<file path="config.mk">
export PLATFORM = ihp-sg13g2
export DESIGN_NAME = v810_bus_target
export DESIGN_NICKNAME = d
export VERILOG_FILES = /design/src/rtl/v810_bus_pkg.sv /design/src/rtl/v810_wait_ctr.sv /design/src/rtl/v810_bus_target.sv
export SDC_FILE = /design/constraint.sdc
export NUM_CORES = 1
export LEC_CHECK = 0
export ABC_AREA = 1
export BUFFER_PORTS_ARGS = -buffer_cell sg13g2_buf_2
export CAP_MARGIN = 20
export CORE_MARGIN = 22
export CORE_UTILIZATION = 52
export CTS_BUF_LIST = sg13g2_buf_8
export DETAILED_ROUTE_END_ITERATION = 12
export PLACE_DENSITY_LB_ADDON = 0.25
export REMOVE_ABC_BUFFERS = 1
export SLEW_MARGIN = 15
export SYNTH_ARGS = -nofsm -noshare
export SYNTH_HDL_FRONTEND = slang
export SYNTH_SLANG_ARGS = --single-unit
</file>
<file path="constraint.sdc">
create_clock -name CLK -period 1.11 [get_ports CLK]
set_input_delay 0.222 -clock CLK [delete_from_list [all_inputs] [get_ports CLK]]
set_output_delay 0.222 -clock CLK [all_outputs]
set_load 0.01 [all_outputs]
</file>
<file path="src/rtl/v810_bus_pkg.sv">
// Shared state type, V810 cycle-status encodings and lane helpers for the bus target.
package v810_bus_pkg;

    typedef enum logic [1:0] {
        IDLE   = 2'd0,
        ACCESS = 2'd1,
        HOLD   = 2'd2,
        READY  = 2'd3
    } bus_state_e;

    localparam logic [1:0] ST_IO      = 2'b10;  // ST code of an I/O cycle
    localparam int         ST_ACK_BIT = 0;      // ST bit set on halt / fault acknowledge
    localparam int         WAIT_W     = 4;      // wait counter width (0..15 wait states)

    // High-true lane enables of a 16-bit device: the halfword selected by A[1]
    // lands in lanes 1:0 (A[1]=0) or lanes 3:2 (A[1]=1).
    function automatic logic [3:0] bus16_be(input logic a1, input logic [3:0] ben);
        return a1 ? {~ben[3:2], 2'b00} : {2'b00, ~ben[1:0]};
    endfunction

endpackage

</file>
<file path="src/rtl/v810_wait_ctr.sv">
// Minimum wait-state counter: loads on cycle start, counts down while enabled,
// saturates at zero and flags it.
module v810_wait_ctr
    import v810_bus_pkg::*;
#(
    parameter int W = WAIT_W
)(
    input  logic         clk,
    input  logic         res,
    input  logic         ce,
    input  logic         load,
    input  logic [W-1:0] load_val,
    input  logic         dec,
    output logic         zero
);

    logic [W-1:0] cnt;

    // Load has priority over decrement; decrement stops at zero.
    always_ff @(posedge clk) begin
        if (res) begin
            cnt <= '0;
        end else if (ce) begin
            if (load)
                cnt <= load_val;
            else if (dec && cnt != '0)
                cnt <= cnt - W'(1);
        end
    end

    assign zero = (cnt == '0);

endmodule

</file>
<file path="src/rtl/v810_bus_target.sv">
// V810 external-bus target: decodes a bus cycle, runs it against a simple
// request/acknowledge backend, and returns READYn (plus SZRQn for 16-bit mode).
module v810_bus_target
    import v810_bus_pkg::*;
#(
    parameter logic [31:0] BASE        = 32'h8000_0000,
    parameter logic [31:0] MASK        = 32'h8000_0000,
    parameter int          WAIT_STATES = 0,
    parameter bit          BUS16       = 1'b0,
    parameter bit          IO_SPACE    = 1'b0
)(
    input  logic        CLK,
    input  logic        RES,
    input  logic        CE,
    input  logic [31:0] A,
    input  logic [31:0] D_I,
    output logic [31:0] D_O,
    input  logic [3:0]  BEn,
    input  logic [1:0]  ST,
    input  logic        DAn,
    input  logic        MRQn,
    input  logic        RW,
    input  logic        BCYSTn,
    output logic        READYn,
    output logic        SZRQn,
    output logic [29:0] MEM_A,
    output logic [3:0]  MEM_BE,
    output logic        MEM_WE,
    output logic [31:0] MEM_WD,
    output logic        MEM_REQ,
    input  logic        MEM_ACK,
    input  logic [31:0] MEM_RD
);

    bus_state_e  state, state_nx;
    logic [31:1] a_q;          // A[0] carries no information on this bus
    logic [3:0]  ben_q;
    logic        rw_q;
    logic        szrq_q;       // 32-bit access to a 16-bit device: ask for a split
    logic [31:0] d_q;
    logic [31:0] rd_q;
    logic        type_ok, sel, start, in_cycle, ctr_zero;
    logic [3:0]  be_map;
    logic [31:0] wd_map, do_map;
    logic        unused_a0;

    assign unused_a0 = A[0];

    // Cycle-type match; halt/fault acknowledge never selects.
    assign type_ok  = IO_SPACE ? (MRQn && ST == ST_IO) : !MRQn;
    assign sel      = ((A & MASK) == (BASE & MASK)) && type_ok && !(MRQn && ST[ST_ACK_BIT]);
    assign start    = (state == IDLE) && !BCYSTn && sel;
    assign in_cycle = (state == ACCESS) || (state == HOLD);

    // Lane steering from latched request only, so nothing on A/BEn/D_I reaches outputs directly.
    assign be_map = BUS16 ? bus16_be(a_q[1], ben_q) : ~ben_q;
    assign wd_map = !BUS16 ? d_q :
                    a_q[1] ? {d_q[15:0], 16'h0000} : {16'h0000, d_q[15:0]};
    assign do_map = !BUS16 ? rd_q :
                    a_q[1] ? {16'h0000, rd_q[31:16]} : {16'h0000, rd_q[15:0]};

    v810_wait_ctr #(.W(WAIT_W)) u_wait (
        .clk      (CLK),
        .res      (RES),
        .ce       (CE),
        .load     (start),
        .load_val (WAIT_W'(WAIT_STATES)),
        .dec      (in_cycle),
        .zero     (ctr_zero)
    );

    // State register; reset wins over the clock enable.
    always_ff @(posedge CLK) begin
        if (RES)
            state <= IDLE;
        else if (CE)
            state <= state_nx;
    end

    // Latch the CPU request when the cycle is accepted; capture read data on acknowledge.
    always_ff @(posedge CLK) begin
        if (RES) begin
            a_q    <= '0;
            ben_q  <= '0;
            rw_q   <= 1'b0;
            szrq_q <= 1'b0;
            d_q    <= '0;
            rd_q   <= '0;
        end else if (CE) begin
            if (start) begin
                a_q    <= A[31:1];
                ben_q  <= BEn;
                rw_q   <= RW;
                d_q    <= D_I;
                szrq_q <= BUS16 && !A[1] && (BEn == 4'b0000);
            end
            if (state == ACCESS && MEM_ACK && !DAn)
                rd_q <= MEM_RD;
        end
    end

    // Next state and state-decoded outputs; a DAn release aborts ahead of any acknowledge.
    always_comb begin
        state_nx = state;
        READYn   = 1'b1;
        SZRQn    = 1'b1;
        D_O      = '0;
        MEM_REQ  = 1'b0;
        MEM_A    = '0;
        MEM_BE   = '0;
        MEM_WE   = 1'b0;
        MEM_WD   = '0;
        case (state)
            IDLE: begin
                if (start)
                    state_nx = ACCESS;
            end
            ACCESS: begin
                MEM_REQ = 1'b1;
                MEM_A   = a_q[31:2];
                MEM_BE  = be_map;
                MEM_WE  = !rw_q;
                MEM_WD  = wd_map;
                if (DAn)
                    state_nx = IDLE;
                else if (MEM_ACK)
                    state_nx = ctr_zero ? READY : HOLD;
            end
            HOLD: begin
                if (DAn)
                    state_nx = IDLE;
                else if (ctr_zero)
                    state_nx = READY;
            end
            READY: begin
                READYn   = 1'b0;
                SZRQn    = !szrq_q;
                if (rw_q)
                    D_O = do_map;
                state_nx = IDLE;
            end
            default: state_nx = IDLE;
        endcase
    end

endmodule

</file>
<file path="ihp-sg13g2_excerpts/config.mk">
# Some lines of ihp-sg13g2/config.mk
# The design's config.mk overrides what is set with ?=.
export DONT_USE_CELLS += \
sg13g2_lgcp_1 \
sg13g2_sighold \
sg13g2_slgcp_1 \
sg13g2_dfrbp_2
export IO_PLACER_V ?= Metal2
export IO_PLACER_H ?= Metal3
export CORE_MARGIN ?= 17.5
export PLACE_DENSITY ?= 0.65
export MIN_ROUTING_LAYER    ?= Metal2
export MAX_ROUTING_LAYER    ?= Metal5
</file>
<file path="ihp-sg13g2_excerpts/tech.lef">
# Some lines of ihp-sg13g2/lef/sg13g2_tech.lef
LAYER Metal2
  TYPE ROUTING ;
  DIRECTION VERTICAL ;
  PITCH 0.48 ;
  WIDTH 0.20 ;
END Metal2
LAYER Metal3
  TYPE ROUTING ;
  DIRECTION HORIZONTAL ;
  PITCH 0.42 ;
  WIDTH 0.20 ;
END Metal3
LAYER Metal4
  TYPE ROUTING ;
  DIRECTION VERTICAL ;
  PITCH 0.48 ;
  WIDTH 0.20 ;
END Metal4
LAYER Metal5
  TYPE ROUTING ;
  DIRECTION HORIZONTAL ;
  PITCH 0.42 ;
  WIDTH 0.20 ;
END Metal5
# Some lines of ihp-sg13g2/lef/sg13g2_stdcell.lef
SITE CoreSite
  CLASS CORE ;
  SIZE 0.48 BY 3.78 ;
END CoreSite
</file>
<file path="ihp-sg13g2_excerpts/setRC.tcl">
# Some lines of ihp-sg13g2/setRC.tcl
# kohm/um and pF/um, for estimates until the routed wires are extracted.
set_layer_rc -layer Metal2 -resistance 2.53519E-03 -capacitance 1.69121E-04
set_layer_rc -layer Metal3 -resistance 1.54329E-03 -capacitance 1.82832E-04
set_layer_rc -layer Metal4 -resistance 6.31424E-04 -capacitance 1.66454E-04
set_layer_rc -layer Metal5 -resistance 6.84051E-04 -capacitance 8.57431E-05
set_wire_rc -signal -resistance 2.07259E-03 -capacitance 1.73072E-04
set_wire_rc -clock -resistance 2.48603E-03 -capacitance 1.44812E-04
</file>
<file path="ihp-sg13g2_excerpts/cells.lib">
/* An excerpt, not the whole library; the values are those that the flow read. It holds, for a
   selection of cell families, the type with the most total area after synthesis of the first run.
   Some cells of the worst setup path after synthesis of the first run are included. Some of that
   path's arcs have their delay table, in full. Other cells, attributes and tables are omitted. */
/* ihp-sg13g2/lib/sg13g2_stdcell_typ_1p20V_25C.lib */
library (sg13g2_stdcell_typ_1p20V_25C) {
  delay_model : table_lookup;
  capacitive_load_unit (1,pf);
  leakage_power_unit : "1pW";
  time_unit : "1ns";
  voltage_unit : "1V";
  nom_temperature : 25;
  nom_voltage : 1.2;
  operating_conditions (sg13g2_stdcell_typ_1p20V_25C) {
    process : 1;
    temperature : 25;
    voltage : 1.2;
  }
  lu_table_template (TIMING_DELAY_7x7ds1) {
    variable_1 : input_net_transition;
    variable_2 : total_output_net_capacitance;
  }
  cell (sg13g2_a21oi_1) {
    area : 9.072;
    cell_leakage_power : 114.477;
    pin (Y) {
      direction : "output";
      function : "!((A1*A2)+B1)";
    }
    pin (A1) {
      direction : "input";
      capacitance : 0.00301392;
      rise_capacitance : 0.00298592;
      fall_capacitance : 0.00304192;
    }
    pin (A2) {
      direction : "input";
      capacitance : 0.00304949;
      rise_capacitance : 0.00309582;
      fall_capacitance : 0.00300316;
    }
    pin (B1) {
      direction : "input";
      capacitance : 0.00287829;
      rise_capacitance : 0.0029488;
      fall_capacitance : 0.00280779;
    }
  }
  cell (sg13g2_buf_4) {
    area : 14.5152;
    pin (X) {
      direction : "output";
      function : "A";
      timing () {
        related_pin : "A";
        timing_sense : positive_unate;
        timing_type : combinational;
        cell_rise (TIMING_DELAY_7x7ds1) {
          index_1 ("0.0186, 0.0966, 0.174, 0.3294, 0.6408, 1.263, 2.5074");
          index_2 ("0.001, 0.0936, 0.156, 0.2592, 0.432, 0.72, 1.2");
          values ( \
            "0.0708627, 0.146472, 0.190494, 0.262318, 0.382614, 0.582578, 0.915767", \
            "0.112562, 0.189354, 0.233147, 0.305124, 0.425221, 0.625319, 0.958699", \
            "0.142069, 0.221334, 0.264958, 0.336668, 0.456993, 0.657009, 0.989728", \
            "0.186016, 0.270647, 0.313167, 0.384914, 0.504516, 0.704125, 1.03711", \
            "0.250398, 0.343617, 0.387176, 0.458528, 0.576566, 0.774763, 1.10751", \
            "0.343592, 0.452729, 0.497676, 0.567669, 0.685707, 0.882699, 1.21466", \
            "0.476174, 0.609273, 0.659483, 0.731131, 0.84833, 1.04444, 1.3752" \
          );
        }
      }
    }
    pin (A) {
      direction : "input";
      capacitance : 0.00370215;
      rise_capacitance : 0.0038592;
      fall_capacitance : 0.00354511;
    }
  }
  cell (sg13g2_dfrbpq_1) {
    area : 48.9888;
    cell_leakage_power : 510.516;
    pin (Q) {
      direction : "output";
      function : "IQ";
      timing () {
        related_pin : "CLK";
        timing_sense : non_unate;
        timing_type : rising_edge;
        cell_rise (TIMING_DELAY_7x7ds1) {
          index_1 ("0.0186, 0.0966, 0.174, 0.3294, 0.6408, 1.263, 2.5074");
          index_2 ("0.001, 0.0234, 0.039, 0.0648, 0.108, 0.18, 0.3");
          values ( \
            "0.156312, 0.221556, 0.264872, 0.336742, 0.456284, 0.655461, 0.98727", \
            "0.193883, 0.259702, 0.303134, 0.374646, 0.494267, 0.693571, 1.02603", \
            "0.219552, 0.28525, 0.328671, 0.400172, 0.519756, 0.718981, 1.05283", \
            "0.258003, 0.323679, 0.367198, 0.438686, 0.558207, 0.75734, 1.0894", \
            "0.313349, 0.378983, 0.422406, 0.494019, 0.613563, 0.812697, 1.14462", \
            "0.389671, 0.455303, 0.498808, 0.570266, 0.689911, 0.889149, 1.22102", \
            "0.492522, 0.55849, 0.601935, 0.673454, 0.793027, 0.992345, 1.32417" \
          );
        }
      }
    }
    pin (CLK) {
      direction : "input";
      capacitance : 0.00276968;
      rise_capacitance : 0.00296935;
      fall_capacitance : 0.00253673;
    }
    pin (D) {
      direction : "input";
      capacitance : 0.00141962;
      rise_capacitance : 0.00140953;
      fall_capacitance : 0.00142972;
    }
    pin (RESET_B) {
      direction : "input";
      capacitance : 0.00508666;
      rise_capacitance : 0.00509659;
      fall_capacitance : 0.00507838;
    }
    ff (IQ,IQN) {
      clear : "RESET_B'";
      clocked_on : "CLK";
      next_state : "D";
    }
  }
  cell (sg13g2_inv_1) {
    area : 5.4432;
    cell_leakage_power : 63.0032;
    pin (Y) {
      direction : "output";
      function : "!(A)";
    }
    pin (A) {
      direction : "input";
      capacitance : 0.00286745;
      rise_capacitance : 0.0029192;
      fall_capacitance : 0.00281571;
    }
  }
  cell (sg13g2_inv_4) {
    area : 10.8864;
    pin (Y) {
      direction : "output";
      function : "!(A)";
      timing () {
        related_pin : "A";
        timing_sense : negative_unate;
        timing_type : combinational;
        cell_fall (TIMING_DELAY_7x7ds1) {
          index_1 ("0.0186, 0.0966, 0.174, 0.3294, 0.6408, 1.263, 2.5074");
          index_2 ("0.001, 0.0936, 0.156, 0.2592, 0.432, 0.72, 1.2");
          values ( \
            "0.0162646, 0.0721143, 0.106943, 0.164463, 0.260761, 0.421334, 0.688736", \
            "0.0319803, 0.117677, 0.155566, 0.214491, 0.310953, 0.471342, 0.73874", \
            "0.0399339, 0.151627, 0.196367, 0.260684, 0.359729, 0.520436, 0.787565", \
            "0.0498548, 0.202455, 0.260076, 0.338028, 0.4494, 0.616963, 0.884761", \
            "0.0632911, 0.277363, 0.355427, 0.458509, 0.59727, 0.791468, 1.07765", \
            "0.0809626, 0.381209, 0.492814, 0.63427, 0.822692, 1.06998, 1.41155", \
            "0.10351, 0.516585, 0.67809, 0.883321, 1.14304, 1.48649, 1.93155" \
          );
        }
      }
    }
    pin (A) {
      direction : "input";
      capacitance : 0.0112211;
      rise_capacitance : 0.0114223;
      fall_capacitance : 0.0110198;
    }
  }
  cell (sg13g2_nor2_1) {
    area : 7.2576;
    cell_leakage_power : 82.9235;
    pin (Y) {
      direction : "output";
      function : "!(A+B)";
    }
    pin (A) {
      direction : "input";
      capacitance : 0.00304068;
      rise_capacitance : 0.00301218;
      fall_capacitance : 0.00306918;
    }
    pin (B) {
      direction : "input";
      capacitance : 0.00291906;
      rise_capacitance : 0.00299277;
      fall_capacitance : 0.00284534;
    }
  }
  cell (sg13g2_o21ai_1) {
    area : 9.072;
    cell_leakage_power : 126.64;
    pin (Y) {
      direction : "output";
      function : "!((A1+A2)*B1)";
    }
    pin (A1) {
      direction : "input";
      capacitance : 0.00337155;
      rise_capacitance : 0.00346418;
      fall_capacitance : 0.00327892;
    }
    pin (A2) {
      direction : "input";
      capacitance : 0.0033406;
      rise_capacitance : 0.00352754;
      fall_capacitance : 0.00315366;
    }
    pin (B1) {
      direction : "input";
      capacitance : 0.00320963;
      rise_capacitance : 0.00329962;
      fall_capacitance : 0.00311964;
    }
  }
}
</file>
## Yosys cells after proc, flatten, opt, wreduce, memory -nomap -nowiden

Cells that the tools add are included.
W data, S select, Z words.

- Bitwise operators: 1
- Multiply operators: 0
- Add/subtract/negate cells: 1
- $lt $le $gt $ge: 0
- Divide/modulo/power cells: 0
- Equality and inequality tests: 6
- Shift-type cells: 0
- Multiplexer cells: 17
- Reductions and logical operators: 22

Operators with widths:

| kind | number |
|---|---|
| $mux W32 | 3 |
| $mux W30 | 1 |
| $mux W4 | 3 |
| $mux W2 | 5 |
| $logic_and A1 B1 Y1 | 8 |
| $pmux W2 S4 | 1 |
| $ne A3 B3 Y1 const B | 2 |
| $reduce_and A2 Y1 | 3 |
| $logic_not A1 Y1 | 5 |
| $eq A2 B2 Y1 const B | 2 |
| $logic_not A4 Y1 | 1 |
| $mux W1 | 4 |
| $not A4 Y4 | 1 |
| $reduce_and A4 Y1 | 1 |
| $reduce_bool A4 Y1 | 1 |
| $sub A4 B1 Y4 const B | 1 |
| $eq A2 B1 Y1 const B | 1 |
| $logic_not A2 Y1 | 1 |
| $ne A2 B2 Y1 const B | 1 |
| $reduce_bool A2 Y1 | 1 |
| $logic_or A1 B1 Y1 | 1 |

- Bits in writable memories: 0
- Memories kept: 0
- Bits in latches: 0
- Output and inout port bits: 102
- Bits in registers: 106
- Memory bits (read-only): 0
- Input port bits: 110

## Logic depth before layout (Yosys ltp)

Gate-level depths: netlist of the first run.

- Depth after elaboration: 6
- Depth in mapped cells: 11
- Mapped depth without buffers: 8

## By module

Synthesis of the first run repeated with hierarchy kept, for this count alone.

- Cell total of the unflattened synthesis: 636
- Area total of the unflattened synthesis: 9,436.7 um^2

Modules (own cells, without submodules):

| module | area each (um^2) | cells each | instances | sequential area each (um^2) |
|---|---|---|---|---|
| v810_bus_target | 8,868.8 | 587 | 1 | 4,947.9 |
| v810_wait_ctr | 567.9 | 49 | 1 | 196.0 |

## Worst setup path before layout of the first run

No wires, ideal clock.

- Kind: reg-to-output
- From: register state[1]
- To: output port MEM_WD[10]
- Path buffers: 3
- Setup slack: 133 ps
- Stages on the path, launching flop included: 7
- Arrival: 755 ps
- Data required time: 888 ps
- Cell sequence: dfrbpq_1 > inv_4 > nand2_2 > buf_4 > buf_1 > buf_1 > nor2_1

- Longest elaborated chain between the ends: 2

RTL lines:

| item | RTL line | text |
|---|---|---|
| from (decl) | v810_bus_target.sv:35 | `bus_state_e state, state_nx;` |
| from (signal assigned) | v810_bus_target.sv:77 | `state <= state_nx;` |
| $eq A2 B1 Y1 | v810_bus_target.sv:113 | `case (state)` |
| $mux W32 | v810_bus_target.sv:113 |  |
| to (decl) | v810_bus_target.sv:29 | `output logic [31:0] MEM_WD,` |

No other way between the ends.

## Final worst setup path of the first run

- From: register state[1]
- To: register rd_q[13] (netlist: do_map[13])

- Longest elaborated chain between the ends: 4

RTL lines:

| item | RTL line | text |
|---|---|---|
| $eq A2 B1 Y1 | v810_bus_target.sv:97 | `if (state == ACCESS && MEM_ACK && !DAn)` |
| $logic_and A1 B1 Y1 (2 in a row) | v810_bus_target.sv:97 |  |
| $reduce_and A2 Y1 (no line) | -- |  |
| to (signal assigned) | v810_bus_target.sv:88 | `rd_q <= '0;` |
| to (signal assigned) | v810_bus_target.sv:98 | `rd_q <= MEM_RD;` |
| to (decl) | v810_bus_target.sv:41 | `logic [31:0] rd_q;` |

No other way between the ends.
A chain may end at the register's enable or synchronous reset.

## Cells and area after synthesis of the first run, for the excerpt's cell types

Cells by type:

| cell type | number | total area (um^2) |
|---|---|---|
| dfrbpq_1 | 105 | 5,143.8 |
| a21oi_1 | 106 | 961.6 |
| o21ai_1 | 98 | 889.1 |
| nor2_1 | 105 | 762.0 |
| inv_1 | 108 | 587.9 |
| buf_4 | 13 | 188.7 |
| inv_4 | 1 | 10.9 |
| other types (13) | 70 | 758.4 |
| all cells | 606 | 9,302.4 |

## Slew, load and delay along the worst setup path after synthesis of the first run

No wires, ideal clock.

- Kind: reg-to-output
- Launch clock arrival: 0.0000 ns

Arcs:

| cell type | arc | edge in and out | input slew (ns) | fanout | output load (pF) | cell delay (ns) |
|---|---|---|---|---|---|---|
| dfrbpq_1 | CLK->Q | rise->rise | 0.0000 | 4 | 0.0205 | 0.2040 |
| inv_4 | A->Y | rise->fall | 0.0920 | 3 | 0.0112 | 0.0403 |
| nand2_2 | A->Y | fall->rise | 0.0270 | 1 | 0.0039 | 0.0268 |
| buf_4 | A->X | rise->rise | 0.0312 | 6 | 0.0179 | 0.0915 |
| buf_1 | A->X | rise->rise | 0.0357 | 10 | 0.0278 | 0.1351 |
| buf_1 | A->X | rise->rise | 0.1216 | 10 | 0.0299 | 0.1744 |
| nor2_1 | B->Y | rise->fall | 0.1305 | 1 | 0.0100 | 0.0830 |

- Arrival: 0.7550 ns
- Data required time: 0.8880 ns
- Setup slack: 0.1330 ns

==> reports/results.tsv, run 1 <==
stage	metric	value	unit
run_status	run status	finished with violations	
run_status	failing checks	max-fanout violations, negative setup slack	
layout	fill count	598	
layout	area growth from synthesis to layout	61.67	%
timing	Setup WS post-layout	-200.0	ps
timing	Hold Vio Cnt, Final	0	
yosys	Seq/Total Area, Yosys	55.30	%
worst_setup_path	reg2reg end	do_map[13]	
timing	Max-slew headroom	91.07	%
clock_tree	clk slew on worst S/H paths	30	ps
timing	final setup violation count	204	
clock_tree	CTS Buffer Depth	2	
clock_tree	Clk Latency, worst-skew pair	230	ps
worst_hold_path	Hold Path End	a_q[31]	
job	max-cap violation count	0	
detailed_routing	Via density	5.128	
layout	share of cells above drive strength 1	41.94	%
floorplanning	# rows	35	
yosys	Syn. warnings	1	
detailed_routing	final WL	25.42	mm
detailed_routing	Detailed Routing Iterations Pass 1	4	
clock_tree	hold_buf cts	0	
worst_hold_path	Worst Hold Class	in2reg	
worst_setup_path	most used cell, CP	buf_8	
worst_setup_path	worst r2r src	state[1]	
global_route	total grt overflow	0	
place	DP HPWL	18.62	mm
detailed_routing	Detail Route Antenna Nets	0	
worst_hold_path	worst hold stages	2	
timing	Max Clock Skew	3.695	ps
floorplanning	core area	17650	sq um
floorplanning	Die Area	31600	sq um
worst_setup_path	Critical Path End Type	flip-flop	
worst_setup_path	Worst path max stage delay	200	ps
yosys	ranking of synthesized cells by area	dfrbpq_1, a21oi_1, o21ai_1	
clock_tree	Num Clock Sinks	105	
clock_tree	Num CTS Buffers	17	
worst_setup_path	arrival time at the worst endpoint	1420	ps
global_route	pin count of the biggest net entering global routing	17	
floorplanning	width of the die	177.8	microns
floorplanning	Die Y-Extent	177.8	microns
place	IO Port Bufs	206	
global_route	vias in the first global route	5278	
worst_setup_path	Slowest-stage cell, CP	dfrbpq_2	
detailed_routing	vias	5246	
detailed_routing	Starting DRT DRC Count	321	
timing	Setup TNS Final	-19660	ps
yosys	Post-Synthesis Cell Area	9302	sq um
timing	fin crit share	118.0	%
worst_setup_path	startpoint types	flip-flop	
timing	Worst Max-Slew Pin Slew	224.0	ps
layout	nets@finish	1128	
yosys	Mean Syn Cell Area	15.35	sq um
detailed_routing	DRC violations left	0	
power	peak supply drop	7.114	mV
worst_setup_path	WS Path Type	reg2reg	
clock_tree	TritonCTS clock tree	built	
place	pre-CTS WS	-86.70	ps
clock_tree	CTS H-tree depth	4	
timing	final slew viol count	0	
worst_hold_path	HP Start	RES	
detailed_routing	wire per inst	24.85	microns
worst_setup_path	R2R setup slack	-200	ps
power	P_leak	313.5	nW
floorplanning	Well Taps	0	
global_route	initial antenna violation count	0	
worst_setup_path	R2R cell count	13	
timing	max-fanout violation count	1	
place	routability congestion estimate	0.5827	
timing	unrepaired setup endpoints after global routing	true	
floorplanning	Starting Density	52.69	%
global_route	first-pass GRT wire length	35.37	mm
floorplanning	I/O pin count	212	
worst_setup_path	crit path max fanout	8	
yosys	Distinct cells, synth	20	
yosys	Yosys top cell area share	55.30	%
worst_setup_path	critical path required time	1220	ps
layout	n_diodes	0	
clock_tree	Root Buffer Master	buf_8	
global_route	Total Routing Usage GR	9.931	%
yosys	Cells after Synth	606	
yosys	cell accounting for the most synthesized area	dfrbpq_1	
worst_setup_path	CP Cell Sequence	buf_8 > inv_8 > nand2_2 > buf_2 > inv_2 > nand2b_2 > inv_2 > nand3_1 > buf_8 > buf_8 > buf_2 > o21ai_1 > a21oi_1	
power	PD cells	559.5	nW/um^2
timing	min Tclk post-route	1310	ps
yosys	Seq cells post-synth	105	
timing	Max Clk Rate	763.4	MHz
yosys	Most used DFF post-synth	dfrbpq_1	
report_power, final:
group          switching, mW  total (mW)  internal, mW
registers             0.0269        5.31          5.28
clock network          0.925        2.06          1.14
logic                  0.494        1.04         0.548
total                   1.45        8.41          6.97
worst max-delay path: cells and delay by family (launching register included):
family,cells,cell delay [ps]
buf+inv,8,570
compound gates,2,200
flops,1,200
simple gates,3,240
final cells by class:
type / instances / area [sq um] / area share [%]
clock buffers: 17 / 401.0 / 2.666
tie cells: 106 / 769.3 / 5.115
clock inverters: 7 / 38.10 / 0.2533
flip-flops and latches: 105 / 5147 / 34.23
repair buffers: 335 / 4730 / 31.45
multi-input cells: 342 / 3331 / 22.15
inverters: 111 / 622.3 / 4.138
placed cells by master, fill, tap and decap left out:
cell type	instances
nand2b_2	1
dfrbpq_1	103
inv_2	3
nor2b_1	3
nand3_1	11
a21oi_2	11
nand4_1	1
tiehi	106
inv_8	1
buf_4	6
nor3_2	2
nor3_1	3
buf_2	220
nor2_1	14
buf_8	56
buf_16	32
dfrbpq_2	2
o21ai_1	98
xnor2_1	2
inv_1	114
nand2_1	6
a21oi_1	95
nor2_2	91
buf_1	38
nand2_2	4
worst max path at each step:
stage	start	to	slack, ps	cells after the start
after floorplan	state[0]	a_q[10]	-3410	4
after global placement	state[1]	D_O[25]	-40	6
after detailed placement	MRQn	d_q[2]	-90	8
after CTS	state[0]	MEM_A[0]	-130	8
after global routing	state[1]	do_map[13]	-270	13
final	state[1]	do_map[13]	-200	13
state kept, by name (all words and copies together) (netlist names):
name        flops
rw_q            1
ben_q           4
u_wait.cnt      4
do_map         32
a_q            30
state           2
d_q            32
through the flow:
step | cell area (sq um) | total power, mW | hold WS [ps] | utilization, % | std cells
2_1_floorplan | 9449 | 5.682 | 268.1 | - | 664
3_3_place_gp | 12410 | 6.009 | 276.0 | 70.30 | 962
3_5_place_dp | 12420 | 6.043 | 277.9 | 70.34 | 963
4_1_cts | 13770 | 8.203 | 141.5 | 77.98 | 1013
5_1_grt | 15040 | 8.669 | 161.5 | 85.19 | 1023
6_report | 15040 | 8.414 | 174.2 | 85.19 | 1023
what timing repair did:
item,in CTS,in global routing
hold endpoints to repair,0,0
setup buffers,27,14
pin swaps,12,31
gates resized for setup,116,137
setup endpoints to repair,138,206
Yosys cell counts, types with 2 or more instances:
cell	n
nor2b_1	3
buf_1	23
nand3_1	11
a21oi_1	106
nand2_1	9
inv_1	108
inv_2	2
buf_4	13
buf_8	11
o21ai_1	98
nor2_1	105
xnor2_1	2
nor3_1	4
dfrbpq_1	105
layer usage:
layer | vias to the layer above | part of all wire [%] | track usage [%] | wire length, microns
Metal4 | 4 | 3.4 | 0.2032 | 861
Metal3 | 154 | 42 | 15.48 | 10640
Metal1 | 2732 | - | - | -
Metal5 | - | 0.028 | 0 | 7
Metal2 | 2356 | 55 | 25.21 | 13910
kinds of logic after synthesis:
| kind of cell | share of synthesized area, % |
|---|---|
| DFF | 55.30 |
| xor gates and xnor gates | 0.3121 |
| and+or+nand+nor | 11.22 |
| other | 0.07802 |
| AOI/OAI and AO/OA | 19.89 |
| buffers and inverters | 13.20 |
Note: power is estimated with default switching activity, not from simulation.
==> inputs of run 2 (changes only) <==
--- a/config.mk
+++ b/config.mk
@@ -14,6 +14,7 @@
 export DETAILED_ROUTE_END_ITERATION = 12
 export PLACE_DENSITY_LB_ADDON = 0.25
 export REMOVE_ABC_BUFFERS = 1
+export SKIP_CTS_REPAIR_TIMING = 1
 export SLEW_MARGIN = 15
 export SYNTH_ARGS = -nofsm -noshare
 export SYNTH_HDL_FRONTEND = slang
==> run 2 against run 1 <==
Net effect: the flow still finishes with violations (max-fanout violations, negative setup slack); via count decreased by 2.4%; cell count shrank 2.0%; global-route usage decreased by 0.49 points; highest routed layer is now Metal4; sequential power barely moved.
==> reports/results.tsv, run 2 (same netlist as run 1, synthesis figures left out) <==
stage	metric	value	unit
run_status	run status	finished with violations	
run_status	failing checks	max-fanout violations, negative setup slack	
place	routability congestion estimate	0.5827	
worst_hold_path	Worst Hold Class	in2reg	
worst_setup_path	Top delay family on crit path	buffers and inverters	
place	pre-CTS WS	-86.70	ps
worst_setup_path	startpoint types	flip-flop	
timing	Max-slew headroom	91.08	%
timing	Worst Max-Slew Pin Slew	223.6	ps
layout	fill count	683	
floorplanning	Die Y-Extent	177.8	microns
layout	commonest non-fill, non-tap cell in the layout	buf_2	
detailed_routing	Starting DRT DRC Count	278	
worst_setup_path	Setup crit start	state[1]	
timing	Max Clock Skew	7.978	ps
clock_tree	Num CTS Buffers	17	
layout	n_diodes	0	
worst_setup_path	arrival time at the worst endpoint	1030	ps
place	DP HPWL	18.62	mm
worst_setup_path	Bufs and invs on worst path	4	
worst_setup_path	crit path max fanout	7	
timing	Hold Vio Cnt, Final	0	
power	peak supply drop	5.936	mV
job	max-cap violation count	0	
global_route	vias in the first global route	5110	
detailed_routing	wire per inst	24.22	microns
worst_setup_path	worst r2r src	state[0]	
detailed_routing	vias	5121	
timing	Hold Worst Slack	175.7	ps
detailed_routing	Detailed Routing Iterations Pass 1	4	
worst_setup_path	most used cell, CP	nand2_2	
global_route	total grt overflow	0	
timing	Max Clk Rate	799.8	MHz
place	placed cell area	12420	sq um
detailed_routing	Via density	5.106	
clock_tree	TritonCTS clock tree	built	
global_route	pin count of the biggest net entering global routing	17	
layout	Non-Filler Instances	1003	
clock_tree	CTS Buffer Depth	2	
detailed_routing	DRC violations left	0	
floorplanning	Starting Density	52.69	%
floorplanning	Die Area	31600	sq um
detailed_routing	Detail Route Antenna Nets	0	
floorplanning	I/O pin count	212	
timing	Setup WS post-layout	-140.3	ps
timing	final setup violation count	200	
worst_setup_path	Critical Path End Type	output port	
worst_setup_path	WS Path Type	reg2out	
clock_tree	CTS H-tree depth	4	
clock_tree	clk slew on worst S/H paths	30	ps
global_route	initial antenna violation count	0	
worst_setup_path	critical path required time	890	ps
floorplanning	# rows	35	
timing	min Tclk post-route	1250	ps
power	P_leak	327.0	nW
global_route	Total Routing Usage GR	9.438	%
floorplanning	width of the die	177.8	microns
floorplanning	Well Taps	0	
detailed_routing	final WL	24.30	mm
clock_tree	Num Clock Sinks	105	
place	IO Port Bufs	206	
worst_setup_path	Slowest-stage cell, CP	dfrbpq_2	
layout	area growth from synthesis to layout	55.57	%
layout	design area	14470	sq um
clock_tree	Clk Latency, worst-skew pair	230	ps
worst_setup_path	CP Cell Sequence	nand2_2 > inv_4 > nand2_2 > buf_8 > buf_16 > nor2_1 > buf_2	
clock_tree	Root Buffer Master	buf_8	
layout	commonest cells after routing, fill and taps aside	buf_2, inv_1, tiehi	
timing	unrepaired setup endpoints after global routing	true	
worst_hold_path	HP Start	RES	
global_route	first-pass GRT wire length	33.55	mm
power	PD cells	573.4	nW/um^2
layout	share of cells above drive strength 1	39.08	%
place	Cell Count Post-Placement	963	
timing	fin crit share	112.6	%
layout	nets@finish	1108	
floorplanning	core area	17650	sq um
timing	max-fanout violation count	1	
timing	final slew viol count	0	
worst_setup_path	Worst path max stage delay	230	ps
-- run 2: path summary, 6_finish.rpt --
check             endpoint  slack [ps]  cells past startpoint
hold / removal     a_q[31]         180                      2
setup / recovery   D_O[31]        -140                      7
hold reg to reg    a_q[20]         290                      2
setup reg to reg    d_q[2]        -140                      9
-- run 2: metal layers --
| layer | track usage [%] | routed length [microns] |
|---|---|---|
| Metal5 | 0 | 0 |
| Metal2 | 23.63 | 13110 |
| Metal4 | 0.1161 | 805 |
| Metal3 | 15.02 | 10380 |
-- run 2: metrics by stage --
stage / total power [mW] / TNS (ps) / utilization, %
6_report: 8.298 / -16540 / 81.97
3_3_place_gp: 6.009 / -722.9 / 70.30
3_5_place_dp: 6.043 / -3257 / 70.34
5_1_grt: 8.552 / -33340 / 81.97
2_1_floorplan: 5.682 / -296360 / -
4_1_cts: 8.089 / -21970 / 72.83
-- run 2: power by group --
| part | internal [mW] | switching, mW |
|---|---|---|
| registers | 5.28 | 0.0279 |
| clock network | 1.14 | 0.923 |
| logic | 0.473 | 0.455 |
-- run 2: cell type report --
class	count	area, sq um	area share [%]
Sequential cell	105	5147	35.57
Timing Repair Buffer	315	4249	29.36
Multi-Input combinational cell	342	3248	22.44
Tie cell	106	769.3	5.316
Inverter	111	618.7	4.275
Clock buffer	17	401.0	2.771
Clock inverter	7	38.10	0.2633
==> inputs of run 3 (changes only) <==
--- a/config.mk
+++ b/config.mk
@@ -18,4 +18,5 @@
 export SLEW_MARGIN = 15
 export SYNTH_ARGS = -nofsm -noshare
 export SYNTH_HDL_FRONTEND = slang
+export SYNTH_HIERARCHICAL = 1
 export SYNTH_SLANG_ARGS = --single-unit
==> run 3 against run 2 <==
Net effect: first-iteration DRC count is 4.0% lower; critical endpoint is now u_wait/cnt[2]; wire length up 2.5%; the flow still finishes with violations (max-fanout violations, negative setup slack); sequential power about the same; largest cell class unchanged.
==> reports/results.tsv, run 3 <==
stage	metric	value	unit
clock_tree	Root Buffer Master	buf_8	
global_route	first-pass GRT wire length	32.90	mm
clock_tree	Num CTS Buffers	17	
floorplanning	width of the die	178.7	microns
layout	area occupied by multi-input gates	3386	sq um
timing	Worst Max-Slew Pin Slew	174.4	ps
yosys	Mean Syn Cell Area	14.84	sq um
global_route	total grt overflow	0	
global_route	initial antenna violation count	0	
detailed_routing	Detailed Routing Iterations Pass 1	4	
power	PD cells	592.1	nW/um^2
yosys	commonest cells in the netlist	inv_1, nor2_1, a21oi_1, dfrbpq_1, o21ai_1	
timing	Max Clk Rate	829.8	MHz
timing	unrepaired setup endpoints after global routing	true	
timing	Setup WS post-layout	-95.12	ps
timing	final setup violation count	148	
yosys	ranking of synthesized cells by area	dfrbpq_1, a21oi_1, o21ai_1	
timing	Max Clock Skew	3.535	ps
worst_setup_path	worst r2r src	state[0]	
clock_tree	CTS Buffer Depth	2	
global_route	vias in the first global route	5056	
job	max-cap violation count	0	
timing	min Tclk post-route	1205	ps
layout	commonest cells after routing, fill and taps aside	buf_2, inv_1, tiehi	
clock_tree	CTS H-tree depth	4	
worst_hold_path	HP Start	RES	
run_status	run status	finished with violations	
yosys	cell accounting for the most synthesized area	dfrbpq_1	
floorplanning	Starting Density	53.07	%
worst_hold_path	Worst Hold Class	in2reg	
timing	fin crit share	108.6	%
detailed_routing	DRC violations left	0	
yosys	most frequent cell after synthesis	inv_1	
worst_setup_path	critical path required time	1220	ps
layout	area growth from synthesis to layout	50.97	%
clock_tree	TritonCTS clock tree	built	
global_route	pin count of the biggest net entering global routing	17	
run_status	failing checks	max-fanout violations, negative setup slack	
timing	final slew viol count	0	
yosys	Yosys top cell area share	54.51	%
yosys	Cells after Synth	636	
place	placed cell area	12490	sq um
worst_setup_path	crit path to	u_wait/cnt[2]	
detailed_routing	wire per inst	24.12	microns
layout	n_diodes	0	
yosys	Seq/Total Area, Yosys	54.51	%
floorplanning	core area	17780	sq um
detailed_routing	Detail Route Antenna Nets	0	
layout	design area	14250	sq um
floorplanning	Well Taps	0	
worst_setup_path	crit path max fanout	6	
power	peak supply drop	7.951	mV
floorplanning	I/O pin count	212	
worst_setup_path	reg2reg end	u_wait/cnt[2]	
timing	max-fanout violation count	1	
worst_setup_path	WS Path Type	reg2reg	
worst_setup_path	Setup crit start	state[0]	
layout	Seq. cell area	5149	sq um
floorplanning	# rows	35	
layout	commonest non-fill, non-tap cell in the layout	buf_2	
timing	Max-slew headroom	93.04	%
worst_setup_path	Critical Path End Type	flip-flop	
place	routability congestion estimate	0.5917	
place	IO Port Bufs	206	
floorplanning	Die Area	31940	sq um
detailed_routing	vias	5251	
layout	share of cells above drive strength 1	37.75	%
yosys	Distinct cells, synth	22	
layout	nets@finish	1138	
worst_setup_path	startpoint types	flip-flop	
floorplanning	Die Y-Extent	178.7	microns
detailed_routing	Starting DRT DRC Count	267	
clock_tree	Clk Latency, worst-skew pair	230	ps
timing	Hold Vio Cnt, Final	0	
clock_tree	Num Clock Sinks	105	
detailed_routing	final WL	24.92	mm
worst_setup_path	arrival time at the worst endpoint	1310	ps
place	DP HPWL	18.50	mm
worst_setup_path	R2R cell count	13	
clock_tree	clk slew on worst S/H paths	30	ps
power	Pwr Total	8.436	mW
yosys	Most used DFF post-synth	dfrbpq_1	
global_route	Total Routing Usage GR	9.274	%
power	P_leak	346.3	nW
layout	fill count	680	
worst_setup_path	R2R setup slack	-100	ps
detailed_routing	Via density	5.083	
yosys	Seq cells post-synth	105	
yosys	Post-Synthesis Cell Area	9437	sq um
yosys	Syn. warnings	4	
## run 3: changes by cell type after synthesis, moves of 2 or more
| cell | delta |
|---|---|
| buf_8 | -5 |
| nand2_2 | +2 |
| buf_1 | -2 |
| buf_2 | +8 |
| nor3_1 | -3 |
| nand2_1 | +20 |
| nor2_2 | +5 |
| inv_1 | +5 |
| nor2_1 | +5 |
| nand3_1 | -4 |
## run 3: kinds of logic after synthesis
group           after synthesis  share of synthesized area (%)
compound gates              204                          19.67
xor+xnor                      2                         0.3076
buf+inv                     163                          12.52
flops                       105                          54.51
other cells                   3                         0.2307
simple gates                159                          12.77
## run 3: through the flow
step / utilization [%] / setup slack (ps) / hold WS [ps] / std cells / TNS (ps)
after global placement: 70.24 / -21.63 / 276.8 / 989 / -201.8
after CTS: 72.71 / -303.1 / 126.7 / 1013 / -18830
after floorplan: - / -2012 / 268.1 / 696 / -221300
after detailed placement: 70.24 / -69.40 / 280.0 / 989 / -1091
final: 80.12 / -95.12 / 140.2 / 1033 / -6096
after global routing: 80.12 / -199.2 / 119.6 / 1033 / -19600
## run 3: area by class of cell
class	count	area share, %
flip-flops and latches	105	36.14
repair buffers	313	26.91
multi-input cells	365	23.76
tie cells	110	5.604
inverters	116	4.496
clock buffers	17	2.815
clock inverters	7	0.2674
## run 3: worst min path at each step
stage               endpoint  slack (ps)  cells past startpoint
finish               a_q[31]         140                      2
global route         a_q[31]         120                      2
CTS                  a_q[31]         130                      2
detailed placement  ben_q[0]         280                      2
global placement    ben_q[2]         280                      2
floorplan           ben_q[0]         270                      2
## run 3: report_power, final
group          switching, mW  internal, mW
logic                  0.536         0.504
clock network          0.920          1.14
registers             0.0332          5.31
total                   1.49          6.95
## run 3: layer usage
| layer | GRT usage, % | wire length [microns] | vias to the layer above |
|---|---|---|---|
| Metal1 | - | - | 2763 |
| Metal2 | 23.12 | 13500 | 2350 |
| Metal3 | 14.93 | 10710 | 138 |
| Metal4 | 0 | 713 | 0 |
| Metal5 | 0 | 0 | - |
## run 3: worst max-delay path, cell delays in order (launching register included)
cell	delay [ps]
dfrbpq_2	200
buf_1	80
buf_1	80
nor2_2	60
inv_1	40
nor2_2	70
buf_2	90
buf_8	70
inv_2	60
nand2_2	60
nand2_2	80
nand2_1	60
nand2_1	70
nor2b_1	50
